### src/rtl/dino_pkg.sv
// Constants shared by the dino player blocks: player state encoding and
// the meaning of each game_tick strobe bit.
package dino_pkg;

  typedef enum logic [1:0] {
    PS_RUN  = 2'd0,
    PS_JUMP = 2'd1,
    PS_DUCK = 2'd2,
    PS_DEAD = 2'd3
  } player_state_t;

  // game_tick[TICK_VEL] strobes velocity updates, game_tick[TICK_POS] position updates
  localparam int TICK_VEL = 0;
  localparam int TICK_POS = 1;

endpackage

### src/rtl/btn_debounce.sv
// Two-flop synchronizer, stability counter and rising-edge detect for one
// pushbutton. The debounced level only changes after DEBOUNCE_CYCLES
// consecutive synchronized samples disagree with it.
module btn_debounce #(
  parameter int DEBOUNCE_CYCLES = 16
) (
  input  logic clk,
  input  logic rst_n,
  input  logic raw,
  output logic level,
  output logic rise
);

  localparam int CW = (DEBOUNCE_CYCLES > 1) ? $clog2(DEBOUNCE_CYCLES) : 1;
  localparam logic [CW-1:0] CNT_LAST = CW'(DEBOUNCE_CYCLES - 1);

  logic          sync0;
  logic          sync1;
  logic          level_d;
  logic [CW-1:0] cnt;

  // Synchronize the raw input, then flip the level once it has disagreed long enough
  always_ff @(posedge clk) begin
    if (!rst_n) begin
      sync0   <= 1'b0;
      sync1   <= 1'b0;
      level   <= 1'b0;
      level_d <= 1'b0;
      cnt     <= '0;
    end else begin
      sync0   <= raw;
      sync1   <= sync0;
      level_d <= level;
      if (sync1 != level) begin
        if (cnt == CNT_LAST) begin
          level <= sync1;
          cnt   <= '0;
        end else begin
          cnt <= cnt + 1'b1;
        end
      end else begin
        cnt <= '0;
      end
    end
  end

  assign rise = level & ~level_d;

endmodule

### src/rtl/player_input_ctrl.sv
// Turns raw jump/duck buttons into tick-aligned controls for player_physics,
// tracks the dino's logical state, drives the run-cycle frame bit and
// raises a one-cycle restart request when jump is pressed after death.
module player_input_ctrl
  import dino_pkg::*;
#(
  parameter int DEBOUNCE_CYCLES = 16,
  parameter int ANIM_TICKS      = 4
) (
  input  logic       clk,
  input  logic       rst_n,
  input  logic       btn_up_raw,
  input  logic       btn_down_raw,
  input  logic [1:0] game_tick,
  input  logic       jump_done,
  input  logic       game_over,
  output logic       jump_pulse,
  output logic       button_down,
  output logic [1:0] player_state,
  output logic       anim_frame,
  output logic       restart
);

  localparam int AW = (ANIM_TICKS > 1) ? $clog2(ANIM_TICKS) : 1;
  localparam logic [AW-1:0] ANIM_LAST = AW'(ANIM_TICKS - 1);

  logic          up_db;
  logic          up_rise;
  logic          down_db;
  logic          down_rise_unused;
  logic          jump_req;
  logic [AW-1:0] anim_cnt;
  player_state_t state;
  player_state_t state_next;

  btn_debounce #(.DEBOUNCE_CYCLES(DEBOUNCE_CYCLES)) u_up (
    .clk   (clk),
    .rst_n (rst_n),
    .raw   (btn_up_raw),
    .level (up_db),
    .rise  (up_rise)
  );

  btn_debounce #(.DEBOUNCE_CYCLES(DEBOUNCE_CYCLES)) u_down (
    .clk   (clk),
    .rst_n (rst_n),
    .raw   (btn_down_raw),
    .level (down_db),
    .rise  (down_rise_unused)
  );

  // Jump fires only on the velocity strobe so physics sees it on the same cycle
  assign jump_pulse   = jump_req & game_tick[TICK_VEL] & (state == PS_RUN) & ~game_over;
  assign button_down  = down_db & (state != PS_DEAD);
  assign restart      = up_rise & (state == PS_DEAD);
  assign player_state = state;

  // Hold a jump request from the press until the next velocity strobe; no buffering outside RUN
  always_ff @(posedge clk) begin
    if (!rst_n) begin
      jump_req <= 1'b0;
    end else if (jump_pulse || down_db || (state != PS_RUN)) begin
      jump_req <= 1'b0;
    end else if (up_rise && !game_over) begin
      jump_req <= 1'b1;
    end
  end

  // Player state register
  always_ff @(posedge clk) begin
    if (!rst_n) begin
      state <= PS_RUN;
    end else begin
      state <= state_next;
    end
  end

  // Next-state logic; collision overrides everything
  always_comb begin
    state_next = state;
    if (game_over) begin
      state_next = PS_DEAD;
    end else begin
      case (state)
        PS_RUN: begin
          if (jump_pulse)   state_next = PS_JUMP;
          else if (down_db) state_next = PS_DUCK;
        end
        PS_JUMP: begin
          if (game_tick[TICK_POS] && jump_done) state_next = PS_RUN;
        end
        PS_DUCK: begin
          if (!down_db) state_next = PS_RUN;
        end
        PS_DEAD: begin
          state_next = PS_RUN;
        end
        default: state_next = PS_RUN;
      endcase
    end
  end

  // Run-cycle animation: advances on position strobes while on the ground, resets on death
  always_ff @(posedge clk) begin
    if (!rst_n) begin
      anim_cnt   <= '0;
      anim_frame <= 1'b0;
    end else if ((state_next == PS_DEAD) && (state != PS_DEAD)) begin
      anim_cnt   <= '0;
      anim_frame <= 1'b0;
    end else if (game_tick[TICK_POS] && ((state == PS_RUN) || (state == PS_DUCK))) begin
      if (anim_cnt == ANIM_LAST) begin
        anim_cnt   <= '0;
        anim_frame <= ~anim_frame;
      end else begin
        anim_cnt <= anim_cnt + 1'b1;
      end
    end
  end

endmodule

### config.mk
export PLATFORM = ihp-sg13g2
export DESIGN_NAME = player_input_ctrl
export DESIGN_NICKNAME = d
export VERILOG_FILES = /design/src/rtl/dino_pkg.sv /design/src/rtl/btn_debounce.sv /design/src/rtl/player_input_ctrl.sv
export SDC_FILE = /design/constraint.sdc
export NUM_CORES = 1
export LEC_CHECK = 0
export ABC_AREA = 0
export BUFFER_PORTS_ARGS = -buffer_cell sg13g2_buf_1
export CORE_AREA = 18 18 81 84
export DETAILED_ROUTE_END_ITERATION = 10
export DIE_AREA = 0 0 99 102
export PLACE_DENSITY = 0.67
export RECOVER_POWER = 100
export SYNTH_ARGS = -nofsm -noshare
export SYNTH_HDL_FRONTEND = slang
export SYNTH_SLANG_ARGS = --single-unit
### constraint.sdc
create_clock -name clk -period 0.87 [get_ports clk]
set_clock_uncertainty 0.15 [all_clocks]
set_input_delay 0.1305 -clock clk [delete_from_list [all_inputs] [get_ports clk]]
set_output_delay 0.1305 -clock clk [all_outputs]
set_load 0.02 [all_outputs]
After elaboration in Yosys (flattened, before gate mapping)
Cells that the tools add are included.
Storage, ports and cells
  memory bits (read-only): 0
  register bits after elaboration: 21
  RAM bits: 0
  memories kept: 0
  latch bits: 0
  output and inout bits: 6
Cells by class
  $mul: 0
  magnitude comparators: 0
  shifts and indexed selects: 0
  $add $sub $neg: 3
  equality and inequality tests: 10
  bitwise logic cells: 12
  mux-type cells: 7
  divide/modulo/power cells: 0
  reductions and logical operators: 17
Operators by type and width (number)
  $mux W2: 6
  $add A4 B1 Y4 const B: 2
  $eq A2 B2 Y1 const B: 4
  $eq A4 B4 Y1 const B: 2
  $pmux W2 S4: 1
  $and A1 B1 Y1: 6
  $not A1 Y1: 6
  $reduce_and A2 Y1: 3
  $reduce_or A3 Y1: 2
  $logic_and A1 B1 Y1: 4
  $reduce_or A2 Y1: 2
  $logic_or A1 B1 Y1: 3
  $add A2 B1 Y2 const B: 1
  $eq A2 B1 Y1 const B: 1
  $logic_not A2 Y1: 1
  $ne A1 B1 Y1: 2
  $ne A2 B2 Y1 const B: 1
  $reduce_bool A2 Y1: 1
  $logic_not A1 Y1: 1

Longest topological paths before layout
  depth in word-level cells: 9
  gate-level depth with buffers: 4
  mapped depth without buffers: 3

Hierarchy
Synthesis repeated with hierarchy kept, for this count alone.
Second synthesis, totals
  cells, all modules: 92
  area, all modules: 1754.5 µm²
By module, submodules not included
  btn_debounce: sequential area each 391.9 µm², cells each 28, times used 2, area an instance 584.2 µm²
  player_input_ctrl: sequential area each 293.9 µm², cells each 36, times used 1, area an instance 586.1 µm²

Least setup slack after synthesis
No wires, ideal clock.
  kind: reg2reg
  start point: register state[0] (netlist: player_state[0])
  end point: register jump_req
  path slack: -0.043 ns
  stages on the path, launching flop included: 4
  period minus slack after synthesis: 0.913 ns
  required time: 0.581 ns
  arrival: 0.624 ns
  cell sequence: dfrbpq_1 > nor2b_1 > and3_1 > nor4_1
On the way
  word-level cells in the longest chain between the ends: 6
  elaborated cells on any way between the ends: 7
  those cells by class: bitwise (2); reduce/logical (5)
RTL lines
  start: declaration: RTL line player_input_ctrl.sv:33  | player_state_t state;
  start signal: assignment: RTL line player_input_ctrl.sv:74  | state <= state_next;
  $logic_not A2 Y1: RTL line player_input_ctrl.sv:53  | assign jump_pulse = jump_req & game_tick[TICK_VEL] & (state == PS_RUN) & ~game_over;
  $and A1 B1 Y1 (2 in a row): RTL line player_input_ctrl.sv:53
  net jump_pulse: RTL line player_input_ctrl.sv:17  | output logic jump_pulse,
  $logic_or A1 B1 Y1 (2 in a row): RTL line player_input_ctrl.sv:62  | end else if (jump_pulse || down_db || (state != PS_RUN)) begin
  $reduce_or A2 Y1 (no line)
  end signal: assignment: RTL line player_input_ctrl.sv:61  | jump_req <= 1'b0;
  end signal: assignment: RTL line player_input_ctrl.sv:63  | jump_req <= 1'b0;
  end signal: assignment: RTL line player_input_ctrl.sv:65  | jump_req <= 1'b1;
  end: declaration: RTL line player_input_ctrl.sv:31  | logic jump_req;
The timed path passes the listed nets, and every way through them passes these cells.
A chain may end at the register's enable or synchronous reset.

Worst setup path in the final report
  start point: register jump_req
  end point: output port jump_pulse
On the way
  word-level cells in the longest chain between the ends: 3
RTL lines (RTL line)
  $and A1 B1 Y1 (3 in a row): player_input_ctrl.sv:53
  end: declaration: player_input_ctrl.sv:17
No other way between the ends.

==> results_dict.tcl <==
set metrics [dict create \
    status "finished, violations left" \
    violations "setup timing" \
    worst_slack_ns -0.147 \
    clk_pin_slew_ns 0.06 \
    cts-root-buf "buf_2" \
    rsz0062_at_grt "yes" \
    synth.distinct_cells 23 \
    p_sw_share_pct 15.2 \
    final_common_cell "tiehi" \
    avgSynthCellArea_um2 19.1 \
    tightest_slew_ns 0.145 \
    p_per_area_nw_per_um2 787 \
    initial_core_util_pct 41.9 \
    cts_tree "done" \
    dr.pass1.iters 4 \
    routed_wl_um 2580 \
    clock_path_buffers 2 \
    final_util_pct 55.7 \
    finalHoldViolCount 0 \
    pre_cts_ws_ns -0.0239 \
    final_cell_mix "tiehi, dfrbpq_1, buf_1" \
    antenna_found_initial 0 \
    p_leak_nw 121 \
    fin_nets 150 \
    required_ns 0.59 \
    pwr-share-comb_pct 5.5 \
    cap_violations 0 \
    yosysSeqAreaShare_pct 61.3 \
    grt_pass1_wl_um 4080 \
    grt.total_usage_pct 3.91 \
    cp_max_fo 2 \
    max_slew_margin_pct 94.2 \
    netlist_area_um2 1680 \
    die_x_um 99 \
    postRouteAntennaNets 0 \
    setup_violations 9 \
    crit_type "flop to primary output" \
    critPathCaptureType "primary output" \
    clkPwrFrac_pct 19.0 \
    drt_iter0_markers 27 \
    antenna_cells 0 \
    arrival_ns 0.74 \
    synth_seq_cells 21 \
    core_um2 4010 \
    finalPower_mw 1.76 \
    placementRows 17 \
    die_h_um 102 \
    gp_congestion 0.451 \
    pwr-share-seq_pct 75.5 \
    fp.dieArea_um2 10100 \
    cts_sinks 21 \
    power.internal_mw 1.49 \
    cts_max_level 2 \
    ys_warn_count 1 \
    drv_slew 0 \
    dp_hpwl_um 1750 \
    port-buffer-count 13 \
    clock_latency_ns 0.20 \
    hold_slack_ns 0.0216 \
    pin_count 14 \
    r2r_slack_ns -0.10 \
    drive_gt1_share_pct 23.8 \
    vias 701 \
    area_growth_pct 33.2 \
    grt_max_degree 9 \
    wire_per_inst_um 18.0 \
    critPathLaunchType "flop" \
    hold_path.class "primary input to flop" \
    globalRoute.totalOverflow 0 \
    cts-buffers-inserted 5 \
    drv_fanout 0 \
    post-route-min-period_ns 1.02 \
    post_drt_via_cell_ratio 4.90 \
    netSwitchingPower_uw 267 \
    period_share_pct 117 \
    max_freq_ghz 0.983 \
    peakVddDrop_mv 6.57 \
    synth_cells 88 \
    drc_errors 0 \
    num_tap_cells 0 \
    grt_pass1_vias 686 \
]
[final cells by class]
type | count | area (µm²)
clock buffer | 5 | 45.4
clock inverter | 3 | 16.3
fill | 225 | 1770
inverter | 3 | 16.3
multi-input combinational | 62 | 677
sequential | 21 | 1040
tie | 21 | 152
timing repair buffer | 28 | 292
[worst max-delay path, cell delays in order (launching register included)]
cell      delay (ns)
dfrbpq_2        0.20
nor2b_2         0.11
and3_1          0.14
buf_8           0.09
[synth_stat cells, drive strengths merged]
master / count / share of area (%)
a21o: 1 / 0.76
a21oi: 4 / 2.2
a22oi: 1 / 0.65
and2: 6 / 3.2
and3: 2 / 1.5
buf: 1 / 0.54
dfrbpq: 21 / 61
inv: 3 / 0.97
nand2: 10 / 4.3
nand2b: 1 / 0.86
nand3: 3 / 1.6
nand3b: 1 / 0.76
nand4: 2 / 1.3
nor2: 10 / 4.3
nor2b: 4 / 2.2
nor3: 1 / 0.54
nor4: 1 / 0.65
o21ai: 3 / 1.6
or3: 2 / 1.6
tiehi: 1 / 0.43
xnor2: 2 / 1.7
xor2: 8 / 6.9
[metrics by stage]
step                      instances  cell area [µm²]  TNS, ns
after CTS                       139             2180   -0.741
after detailed placement        123             1930  -0.0239
final                           143             2240   -0.847
after global placement          123             1930        0
after floorplan                 108             1830        0
after global routing            143             2240    -1.59
[worst paths after layout]
path / endpoint / depth (start not counted) / start
worst max-delay path: jump_pulse / 3 / jump_req$_SDFFE_PP0P_
worst max register to register: anim_frame$_SDFFE_PP0P_ / 5 / player_state[0]$_SDFF_PN0_
worst min-delay path: player_state[0]$_SDFF_PN0_ / 3 / game_over
worst min register to register: u_down.sync1$_SDFF_PN0_ / 1 / u_down.sync0$_SDFF_PN0_
[flip-flops by register name, summed over array words and instances, names as in the netlist, 2 cells and up]
name          cells
player_state      2
anim_cnt          2
u_up.cnt          4
u_down.cnt        4
[logic make-up (layout without fill, tap and decap cells)]
kind of cell    after synthesis  in the layout  synth area share (%)
compound gates                9              9                  5.19
xor+xnor                     10             10                  8.65
buf+inv                       4             39                  1.51
flops                        21             21                  61.3
other cells                   1             21                 0.432
simple gates                 43             43                  22.9
[layer usage]
metal	global-route usage [%]	up-vias	wire (µm)
Metal5	0	-	0
Metal4	0.423	0	131
Metal3	5.61	20	1010
Metal2	10.1	289	1430
Metal1	-	392	-
[repair_timing]
| action | in CTS | in global routing |
|---|---|---|
| hold endpoints to repair | 3 | 0 |
| setup buffers | 6 | 7 |
| setup endpoints to repair | 10 | 20 |
| gates resized for setup | 17 | 15 |
| hold buffers | 3 | 0 |
| pin swaps | 2 | 10 |
[power by group through the flow]
stage               Clock, mW  Sequential [mW]  Combinational, mW
finish                  0.334             1.33             0.0962
global route            0.392             1.32              0.108
CTS                     0.352             1.33             0.0877
detailed placement          0             1.35             0.0644
global placement            0             1.35             0.0628
floorplan                   0             1.35             0.0422
No activity file was read; power rests on OpenSTA's default activity.
